## config.mk

```make
export PLATFORM = asap7
export DESIGN_NAME = data_mem_access_unit
export DESIGN_NICKNAME = d
export VERILOG_FILES = /design/src/rtl/data_mem_access_unit.sv
export SDC_FILE = /design/constraint.sdc
export NUM_CORES = 1
export LEC_CHECK = 0
export ABC_AREA = 1
export ABC_CLOCK_PERIOD_IN_PS = 290
export CORE_MARGIN = 2.5
export CORE_UTILIZATION = 40
export CORNER = BC
export DETAILED_ROUTE_END_ITERATION = 8
export DONT_BUFFER_PORTS = 1
export GPL_TIMING_DRIVEN = 0
export HOLD_SLACK_MARGIN = 12.0
export MAX_ROUTING_LAYER = M5
export PLACE_DENSITY_LB_ADDON = 0.25
export SKIP_CTS_REPAIR_TIMING = 1
export SYNTH_ARGS = -nofsm -noshare
export SYNTH_HDL_FRONTEND = slang
export SYNTH_SLANG_ARGS = --single-unit
```

## constraint.sdc

```tcl
# times in ps, capacitances in fF
create_clock -name clk -period 290 [get_ports clk]
set_clock_uncertainty 10 [all_clocks]
set_input_delay 58 -clock clk [delete_from_list [all_inputs] [get_ports clk]]
set_output_delay 58 -clock clk [all_outputs]
set_load 10 [all_outputs]
```

## src/rtl/data_mem_access_unit.sv

```systemverilog
// Data-memory initiator: turns load/store/push/pop requests into single-cycle memory strobes and owns the stack pointer.
// Latency: error -> response 1 cycle after accept; store/push -> 2 cycles; load/pop -> 3 cycles.
// Backpressure: req_ready only in IDLE (one request in flight); the response is a pulse with no backpressure.
//
// Ports:
//   clk, rst_n           clock, synchronous active-low reset
//   req_valid/req_ready  request handshake; req_op 00 load, 01 store, 10 push, 11 pop
//   req_addr, req_wdata  load/store byte address, store/push data
//   rsp_valid, rsp_rdata, rsp_err  one-cycle response, read data, reject flag
//   sp                   stack pointer (byte address, full-descending)
//   mem_we, mem_re, mem_addr, mem_wdata, mem_rdata  data-memory port (read data one cycle after mem_re)
module data_mem_access_unit #(
  parameter int MEM_WORDS   = 16,
  parameter int STACK_WORDS = 32
) (
  input  logic        clk,
  input  logic        rst_n,
  input  logic        req_valid,
  output logic        req_ready,
  input  logic [1:0]  req_op,
  input  logic [15:0] req_addr,
  input  logic [15:0] req_wdata,
  output logic        rsp_valid,
  output logic [15:0] rsp_rdata,
  output logic        rsp_err,
  output logic [15:0] sp,
  output logic        mem_we,
  output logic        mem_re,
  output logic [15:0] mem_addr,
  output logic [15:0] mem_wdata,
  input  logic [15:0] mem_rdata
);

  localparam logic [15:0] STACK_BASE = 16'(2 * MEM_WORDS);
  localparam logic [15:0] STACK_TOP  = 16'(2 * (MEM_WORDS + STACK_WORDS));

  localparam logic [1:0] OP_LOAD  = 2'b00;
  localparam logic [1:0] OP_STORE = 2'b01;
  localparam logic [1:0] OP_PUSH  = 2'b10;
  localparam logic [1:0] OP_POP   = 2'b11;

  typedef enum logic [2:0] {IDLE, WRITE, READ, WAIT, RESP} state_t;

  state_t state, state_nxt;
  logic   accept;
  logic   req_err;
  logic   err_q;   // error flag of the request in flight, shown during RESP

  assign req_ready = (state == IDLE) && rst_n;
  assign accept    = req_valid && req_ready;

  // Error checks; the stack bounds also guarantee sp arithmetic never wraps.
  always_comb begin
    req_err = 1'b0;
    case (req_op)
      OP_LOAD, OP_STORE: req_err = req_addr[0] || (req_addr >= STACK_TOP);
      OP_PUSH:           req_err = (sp == STACK_BASE);
      default:           req_err = (sp == STACK_TOP);
    endcase
  end

  always_ff @(posedge clk) begin
    if (!rst_n) state <= IDLE;
    else        state <= state_nxt;
  end

  always_comb begin
    state_nxt = state;
    mem_we    = 1'b0;
    mem_re    = 1'b0;
    rsp_valid = 1'b0;
    rsp_err   = 1'b0;
    case (state)
      IDLE: begin
        if (accept) begin
          if (req_err)                                     state_nxt = RESP;
          else if (req_op == OP_STORE || req_op == OP_PUSH) state_nxt = WRITE;
          else                                             state_nxt = READ;
        end
      end
      WRITE: begin
        mem_we    = 1'b1;
        state_nxt = RESP;
      end
      READ: begin
        mem_re    = 1'b1;
        state_nxt = WAIT;
      end
      WAIT: state_nxt = RESP;
      RESP: begin
        rsp_valid = 1'b1;
        rsp_err   = err_q;
        state_nxt = IDLE;
      end
      default: state_nxt = IDLE;
    endcase
  end

  // Datapath: address/data latched at accept and held until the next
  // accepted request, so they stay stable outside WRITE/READ.
  always_ff @(posedge clk) begin
    if (!rst_n) begin
      sp        <= STACK_TOP;
      mem_addr  <= '0;
      mem_wdata <= '0;
      rsp_rdata <= '0;
      err_q     <= 1'b0;
    end else begin
      if (accept) begin
        err_q     <= req_err;
        rsp_rdata <= '0;
        if (!req_err) begin
          case (req_op)
            OP_LOAD: mem_addr <= req_addr;
            OP_STORE: begin
              mem_addr  <= req_addr;
              mem_wdata <= req_wdata;
            end
            OP_PUSH: begin
              sp        <= sp - 16'd2;
              mem_addr  <= sp - 16'd2;
              mem_wdata <= req_wdata;
            end
            default: begin
              mem_addr <= sp;
              sp       <= sp + 16'd2;
            end
          endcase
        end
      end
      // Memory returns data the cycle after mem_re, i.e. during WAIT.
      if (state == WAIT) rsp_rdata <= mem_rdata;
    end
  end

endmodule

```

==> impl_metrics.env, run 1 <==
export IMPL_status="complete, no violations"
export IMPL_routedWlPerCell_um=2.42
export IMPL_grt_overflow=0
export IMPL_syn_area_sq_um=61.8
export IMPL_fillers=777
export IMPL_endpoint_kind="flop"
export IMPL_powerDensity_nw_per_um2=12200
export IMPL_ys_seq_elements=67
export IMPL_synth_avg_cell_area_sq_um=0.118
export IMPL_finalCriticalPeriod_ps=273
export IMPL_ioPinCount=122
export IMPL_ir_drop_uv=3430
export IMPL_setup_viol=0
export IMPL_ff2ff_path_depth=9
export IMPL_holdPathStages=3
export IMPL_clockPowerShare=0.363
export IMPL_syn_nets=577
export IMPL_async_flop_share=0
export IMPL_rsz0062_at_grt="false"
export IMPL_start_kind="flop"
export IMPL_synth_ff_type="DFFHQNx1"
export IMPL_synth_cells=524
export IMPL_holdWs_ps=15.6
export IMPL_arrival_ps=297
export IMPL_dieArea_sq_um=304
export IMPL_grt_pass1_vias=3938
export IMPL_cts_buffers=9
export IMPL_grt_use_m2=0.118
export IMPL_place_congestion=0.665
export IMPL_power_share_sequential=0.446
export IMPL_m4_usage=0.0316
export IMPL_cts_tree="done"
export IMPL_core_area_sq_um=150
export IMPL_dp_hpwl_um=1280
export IMPL_hold_viol_final=0
export IMPL_rr_endpoint="sp[9]"
export IMPL_first_pass_iters=4
export IMPL_tns_ps=0
export IMPL_die_x_um=17.4
export IMPL_synth_distinct_cells=29
export IMPL_rrSetupSlack_ps=17
export IMPL_worstMarginPinSlew_ps=108
export IMPL_endpoint="sp[9]"
export IMPL_rows=45
export IMPL_max_freq_mhz=3660
export IMPL_syn_to_final_growth_pct=9.75
export IMPL_path_clk_slew_ps=17
export IMPL_crit_fanout=10
export IMPL_pwr_share_comb=0.191
export IMPL_worst_ep_required_time_ps=314
export IMPL_ant_nets=0
export IMPL_place_area_sq_um=64.4
export IMPL_yosysWarnings=1
export IMPL_intPower_w=0.000581
export IMPL_via_count=4373
export IMPL_p_leak_nw=41.9
export IMPL_layout_drive_gt1_share=0.194
export IMPL_drc_errors=0
export IMPL_drv_slew=0
export IMPL_track_usage=0.0793
export IMPL_m3_usage=0.110
export IMPL_initial_core_util=0.411
export IMPL_hold_class="in2reg"
export IMPL_clock_path_buffers=2
export IMPL_maxSlewHeadroom=0.662
export IMPL_netSwitchingPower_w=0.000247
export IMPL_post_route_period_util=0.941
export IMPL_cap_violations=0
export IMPL_cp_startpoint="sp[6]"
export IMPL_p_sw_frac=0.298
export IMPL_ys_seq_area_frac=0.316
export IMPL_grt_first_pass_wirelength_um=2280
export IMPL_cts_root_buffer="BUFx4"
export IMPL_chipHeight_um=17.4
export IMPL_busiest_layer="M2"
export IMPL_num_antenna_cells=0
export IMPL_final_cell_area_sq_um=67.8
export IMPL_viasPerCell=6.76
export IMPL_clkSinkCount=67
export IMPL_grt_max_degree=11
export IMPL_reg2reg_from="sp[6]"
export IMPL_drt_wl_total_um=1570
export IMPL_clk_latency_ps=46
export IMPL_worstSetupPathType="reg2reg"
export IMPL_drtIter0Drc=73
export IMPL_finalNetCount=608
export IMPL_cts_htree_levels=3
export IMPL_port_buffers=0
export IMPL_holdCritStartpoint="req_addr[4]"
==> placed cells by master (no fill, tap or decap), types with 2 or more instances in the layout <==
master and count:
AND2x2 23, AND3x1 16, AO21x1 19, AO22x1 18
AOI21x1 44, AOI221x1 2, AOI22x1 10, BUFx12 2
BUFx2 37, BUFx3 11, BUFx4 9, BUFx6f 2
DFFHQNx1 67, INVx1 85, INVx2 2, NAND2x1 76
NAND2x2 3, NAND3x1 8, NOR2x1 55, NOR2x2 2
NOR3x1 2, OA21x2 3, OAI21x1 42, XOR2x2 10
==> cell families after synthesis <==
family                    after synthesis  synth area share
AOI/OAI and AO/OA                     140             0.267
buffers and inverters                 117             0.102
other                                   1          0.000708
and+or+nand+nor                       187             0.282
DFF                                    67             0.316
xor gates and xnor gates               12            0.0314
==> how the worst min path moves through the flow <==
| stage | endpoint | slack, ps |
|---|---|---|
| after floorplan | mem_addr[1] | 34 |
| after global placement | mem_addr[1] | 35 |
| after detailed placement | mem_addr[15] | 36 |
| after CTS | mem_wdata[9] | 1 |
| after global routing | rsp_rdata[12] | 13 |
| final | mem_addr[4] | 16 |
==> state kept, by name, indices dropped and copies added (netlist names) <==
signal	flops
sp	15
err_q	1
mem_wdata	16
mem_addr	16
state	3
rsp_rdata	16
==> layout make-up <==
cell class              instances  area [sq um]  share of cell area
tie cells                       1        0.0437            0.000645
inverters                      87          3.83              0.0566
clock buffers                  13          1.94              0.0286
flip-flops and latches         67          19.5               0.288
plain buffers                  30          2.49              0.0368
repair buffers                 20          1.46              0.0215
well taps                      90          2.62              0.0387
multi-input cells             339          35.9               0.529
==> routing by layer <==
| layer | routed length, um | vias up |
|---|---|---|
| M1 | - | 1718 |
| M2 | 565 | 2294 |
| M3 | 673 | 264 |
| M4 | 173 | 97 |
| M5 | 153 | 0 |
| M6 | 0 | 0 |
| M7 | 0 | - |
==> power groups by stage <==
stage | clock (W) | sequential [W] | combinational, W
4_1_cts | 0.000302 | 0.000369 | 0.000152
6_report | 0.000300 | 0.000369 | 0.000158
3_3_place_gp | 0 | 0.000382 | 0.000151
5_1_grt | 0.000314 | 0.000369 | 0.000165
2_1_floorplan | 0 | 0.000381 | 0.000138
3_5_place_dp | 0 | 0.000382 | 0.000152
==> synthesized netlist by cell type, drive strengths merged, types with 2 or more instances <==
library cell | instances | area share
OAI21 | 42 | 0.079
AND3 | 16 | 0.023
AOI22 | 10 | 0.024
AND2 | 23 | 0.033
AOI21 | 44 | 0.083
NAND2 | 79 | 0.11
AO22 | 18 | 0.038
DFFHQN | 67 | 0.32
NOR3 | 2 | 0.0052
NAND3 | 8 | 0.021
XOR2 | 11 | 0.029
BUF | 30 | 0.040
OA21 | 3 | 0.0050
INV | 87 | 0.062
AOI221 | 2 | 0.0066
AO21 | 19 | 0.027
NOR2 | 57 | 0.083
==> critical path, cell delays in order (launching register included) <==
cell,delay [ps]
DFFHQNx1,37
BUFx3,19
INVx2,25
XOR2x1,27
NOR2x1,14
AOI211x1,44
NAND2x2,28
BUFx3,28
NAND2x1,11
AOI21x1,11
==> per-stage QoR <==
stage               setup WS (ps)  total power, W  instances  utilization
global route                 6.00        0.000849        647        0.451
finish                       17.1        0.000828        647        0.451
floorplan                    36.0        0.000519        524            -
global placement             7.85        0.000533        614        0.429
detailed placement           7.10        0.000534        614        0.429
CTS                          16.7        0.000824        627        0.442
(Power assumes the default switching activity.)
==> inputs of run 2 (changes only) <==
--- a/config.mk
+++ b/config.mk
@@ -7,11 +7,11 @@
 export LEC_CHECK = 0
 export ABC_AREA = 1
 export ABC_CLOCK_PERIOD_IN_PS = 290
+export BUFFER_PORTS_ARGS = -buffer_cell BUFx4_ASAP7_75t_R
 export CORE_MARGIN = 2.5
 export CORE_UTILIZATION = 40
 export CORNER = BC
 export DETAILED_ROUTE_END_ITERATION = 8
-export DONT_BUFFER_PORTS = 1
 export GPL_TIMING_DRIVEN = 0
 export HOLD_SLACK_MARGIN = 12.0
 export MAX_ROUTING_LAYER = M5
==> constraint.sdc (replaced) <==
# times in ps, capacitances in fF
create_clock -name clk -period 290 [get_ports clk]
set_clock_uncertainty 10 [all_clocks]
set_input_delay 58 -clock clk [delete_from_list [all_inputs] [get_ports clk]]
set_output_delay 58 -clock clk [all_outputs]
set_load 5 [all_outputs]
==> run 2 against run 1 <==
Against the previous run:
- core utilization increased by 7.5 points
- critical path type unchanged
- critical endpoint unchanged
- largest cell class unchanged
- global-route usage increased by 0.45 points
- flip-flop and latch count unchanged
- largest power group is now the clock network
- maximum frequency increased by 1.7%
- total power increased by 11%
==> impl_metrics.env, run 2 (same netlist as run 1, synthesis figures left out) <==
export IMPL_rr_endpoint="sp[9]"
export IMPL_powerDensity_nw_per_um2=11700
export IMPL_clkSinkCount=67
export IMPL_chipHeight_um=17.4
export IMPL_start_kind="flop"
export IMPL_setup_viol=0
export IMPL_rrSetupSlack_ps=22
export IMPL_post_route_period_util=0.925
export IMPL_routedWlPerCell_um=2.15
export IMPL_dp_hpwl_um=1330
export IMPL_track_usage=0.0838
export IMPL_final_cell_area_sq_um=79.1
export IMPL_dieArea_sq_um=304
export IMPL_status="complete, no violations"
export IMPL_cts_root_buffer="BUFx4"
export IMPL_crit_fanout=10
export IMPL_rows=45
export IMPL_holdPathStages=3
export IMPL_endpoint_kind="flop"
export IMPL_holdWs_ps=19.9
export IMPL_hold_viol_final=0
export IMPL_syn_to_final_growth_pct=28.0
export IMPL_drc_errors=0
export IMPL_max_freq_mhz=3730
export IMPL_clock_path_buffers=2
export IMPL_dp_cells=732
export IMPL_ff2ff_path_depth=8
export IMPL_ioPinCount=122
export IMPL_final_cell_mix="BUFx4, INVx1, NAND2x1"
export IMPL_finalNetCount=706
export IMPL_final_util=0.526
export IMPL_grt_max_degree=12
export IMPL_worstSetupPathType="reg2reg"
export IMPL_grt_pass1_vias=4676
export IMPL_holdCritStartpoint="req_wdata[7]"
export IMPL_grt_overflow=0
export IMPL_die_x_um=17.4
export IMPL_worstHoldEndpoint="mem_wdata[7]"
export IMPL_ant_nets=0
export IMPL_clk_latency_ps=47
export IMPL_first_pass_iters=4
export IMPL_cts_htree_levels=3
export IMPL_drtIter0Drc=102
export IMPL_place_congestion=0.645
export IMPL_viasPerCell=6.39
export IMPL_path_clk_slew_ps=17
export IMPL_place_area_sq_um=76.4
export IMPL_core_area_sq_um=150
export IMPL_layout_drive_gt1_share=0.317
export IMPL_maxSlewHeadroom=0.747
export IMPL_hold_class="in2reg"
export IMPL_cts_buffers=9
export IMPL_instances_no_fill=747
export IMPL_reg_top3="mem_addr (16), mem_wdata (16), rsp_rdata (16)"
export IMPL_cap_violations=0
export IMPL_finalCriticalPeriod_ps=268
export IMPL_initial_core_util=0.411
export IMPL_worstMarginPinSlew_ps=80.9
export IMPL_reg2reg_from="sp[1]"
export IMPL_regArea_sq_um=19.5
export IMPL_p_leak_nw=52.7
export IMPL_grt_first_pass_wirelength_um=2460
export IMPL_worst_ep_required_time_ps=316
export IMPL_fillers=826
export IMPL_layout_commonest_cell="BUFx4"
export IMPL_drt_wl_total_um=1610
export IMPL_port_buffers=118
export IMPL_multiInputGateArea_sq_um=35.9
export IMPL_cts_tree="done"
export IMPL_arrival_ps=294
export IMPL_via_count=4770
export IMPL_num_antenna_cells=0
export IMPL_rsz0062_at_grt="false"
export IMPL_ir_drop_uv=3810
export IMPL_drv_slew=0
-- run 2: power by group --
group	switching [W]	total (W)	leakage [nW]	internal, W
clock	0.000134	0.000376	2.37	0.000243
sequential	0.00000616	0.000369	10.9	0.000363
combinational	0.000103	0.000176	39.3	0.0000735
total	0.000242	0.000922	52.7	0.000679
-- run 2: cell type report --
type	count	area share
plain buffers	30	0.0315
repair buffers	118	0.152
multi-input cells	339	0.454
well taps	90	0.0332
clock buffers	15	0.0330
inverters	87	0.0485
tie cells	1	0.000553
flip-flops and latches	67	0.247
-- run 2: stage by stage --
step                TNS (ps)  power, W  worst slack [ps]
floorplan                  0  0.000501              37.0
global placement      -0.759  0.000558            -0.335
detailed placement     -23.1  0.000559             -2.94
CTS                        0  0.000926              23.0
global route               0  0.000945              13.0
finish                     0  0.000922              21.7
-- run 2: worst max path at each step --
stage / startpoint / endpoint / slack (ps) / cells past startpoint
6_report: sp[1] / sp[9] / 22 / 8
5_1_grt: sp[1] / sp[10] / 13 / 8
4_1_cts: sp[1] / sp[9] / 23 / 8
3_5_place_dp: req_op[0] / sp[9] / -3 / 10
3_3_place_gp: req_op[0] / sp[10] / -0.3 / 10
2_1_floorplan: req_op[1] / mem_addr[15] / 37 / 10
-- run 2: per-layer routing --
metal,vias to the layer above,global-route usage,routed length (um)
M6,0,-,0
M4,90,0.0275,153
M2,2501,0.128,591
M1,1915,-,-
M5,0,0.0355,127
M3,264,0.125,736
M7,-,-,0
-- run 2: worst max-delay path: stages (launching register included) --
cell and delay (ps):
DFFHQNx1 50, NAND2x1 19, NOR2x2 22, AND3x1 28
AOI211x1 42, NAND2x2 29, BUFx3 29, NAND2x1 10
AOI21x1 9
==> inputs of run 3 (changes only) <==
--- a/config.mk
+++ b/config.mk
@@ -9,7 +9,7 @@
 export ABC_CLOCK_PERIOD_IN_PS = 290
 export BUFFER_PORTS_ARGS = -buffer_cell BUFx4_ASAP7_75t_R
 export CORE_MARGIN = 2.5
-export CORE_UTILIZATION = 40
+export CORE_UTILIZATION = 45
 export CORNER = BC
 export DETAILED_ROUTE_END_ITERATION = 8
 export GPL_TIMING_DRIVEN = 0
==> run 3 against run 2 <==
Against the previous run:
- via count is 1.0% lower
- largest cell class unchanged
- critical path type unchanged
- hold slack better by 0.73 ps
- critical endpoint is now sp[11]
- count of clock-buffer cells in the layout fell by 1
==> impl_metrics.env, run 3 (same netlist as run 1, synthesis figures left out) <==
export IMPL_cap_violations=0
export IMPL_clk_latency_ps=47
export IMPL_worst_ep_required_time_ps=315
export IMPL_max_freq_mhz=3750
export IMPL_maxSlewHeadroom=0.748
export IMPL_holdCritStartpoint="req_wdata[7]"
export IMPL_worstMarginPinSlew_ps=80.6
export IMPL_cts_tree="done"
export IMPL_first_pass_iters=3
export IMPL_clkSinkCount=67
export IMPL_reg_top3="mem_addr (16), mem_wdata (16), rsp_rdata (16)"
export IMPL_start_kind="flop"
export IMPL_final_cell_mix="BUFx4, INVx1, NAND2x1"
export IMPL_crit_fanout=10
export IMPL_place_congestion=0.564
export IMPL_rrSetupSlack_ps=23
export IMPL_status="complete, no violations"
export IMPL_setup_viol=0
export IMPL_final_util=0.593
export IMPL_viasPerCell=6.36
export IMPL_wl_m2_um=603
export IMPL_grt_pass1_vias=4549
export IMPL_dieArea_sq_um=279
export IMPL_layout_drive_gt1_share=0.318
export IMPL_cts_root_buffer="BUFx4"
export IMPL_instances_no_fill=742
export IMPL_cts_htree_levels=3
export IMPL_endpoint_kind="flop"
export IMPL_arrival_ps=292
export IMPL_dr_max_layer_used="M5"
export IMPL_p_leak_nw=52.1
export IMPL_track_usage=0.0885
export IMPL_drc_errors=0
export IMPL_initial_core_util=0.467
export IMPL_grt_overflow=0
export IMPL_worstSetupPathType="reg2reg"
export IMPL_powerDensity_nw_per_um2=10900
export IMPL_ant_nets=0
export IMPL_core_area_sq_um=132
export IMPL_cts_buffers=9
export IMPL_rsz0062_at_grt="false"
export IMPL_layout_commonest_cell="BUFx4"
export IMPL_dr_wl_m4_um=149
export IMPL_m3WireLength_um=714
export IMPL_drv_slew=0
export IMPL_finalNetCount=706
export IMPL_ioPinCount=122
export IMPL_clock_path_buffers=2
export IMPL_final_cell_area_sq_um=78.4
export IMPL_place_area_sq_um=76.3
export IMPL_rows=42
export IMPL_syn_to_final_growth_pct=26.9
export IMPL_drtIter0Drc=88
export IMPL_dp_hpwl_um=1280
export IMPL_hold_viol_final=0
export IMPL_routedWlPerCell_um=2.10
export IMPL_num_antenna_cells=0
export IMPL_dp_cells=726
export IMPL_post_route_period_util=0.919
export IMPL_hold_class="in2reg"
export IMPL_grt_max_degree=12
export IMPL_chipHeight_um=16.7
export IMPL_die_x_um=16.7
export IMPL_path_clk_slew_ps=17
export IMPL_finalCriticalPeriod_ps=267
export IMPL_ir_drop_uv=4180
export IMPL_grt_first_pass_wirelength_um=2420
export IMPL_cp_startpoint="sp[1]"
export IMPL_port_buffers=118
export IMPL_drt_wl_total_um=1560
export IMPL_via_count=4722
export IMPL_reg2reg_from="sp[1]"
[run 3: metrics by stage]
stage               setup WS, ps  TNS [ps]  total power [W]  hold slack [ps]
floorplan                   37.0         0         0.000501             34.1
global placement           -1.72     -9.14         0.000558             31.5
detailed placement         -2.22     -12.7         0.000559             31.5
CTS                         24.1         0         0.000859             19.1
global route                12.6         0         0.000877             18.2
finish                      23.4         0         0.000854             20.6
[run 3: per-layer routing]
layer	global-route usage	up-vias
M7	-	-
M6	-	0
M5	0.0278	0
M4	0.0245	75
M3	0.132	242
M2	0.146	2488
M1	-	1917
[run 3: power breakdown]
part	total, W	internal (W)	leakage, nW	switching, W
Clock	0.000309	0.000178	1.78	0.000131
Sequential	0.000369	0.000363	10.9	0.00000624
Combinational	0.000176	0.0000735	39.3	0.000102
[run 3: cell type report]
type	count	area, sq um
Multi-Input combinational cell	339	35.9
Buffer	30	2.49
Tie cell	1	0.0437
Inverter	87	3.83
Timing Repair Buffer	118	12.0
Tap cell	84	2.45
Clock inverter	2	0.146
Clock buffer	14	1.97
Sequential cell	67	19.5
Fill cell	742	53.9
[run 3: final timing paths]
| kind | to | cells past startpoint |
|---|---|---|
| min reg2reg | mem_addr[0] | 2 |
| min | mem_wdata[7] | 3 |
| max reg2reg | sp[11] | 8 |
| max | sp[11] | 8 |
[run 3: critical path, stage by stage, from the launching register on]
cell and delay [ps]:
DFFHQNx1 50, NAND2x1 19, NOR2x2 21, AND3x1 27
AOI211x1 42, NAND2x2 29, BUFx3 30, NAND2x1 11
AOI21x1 9
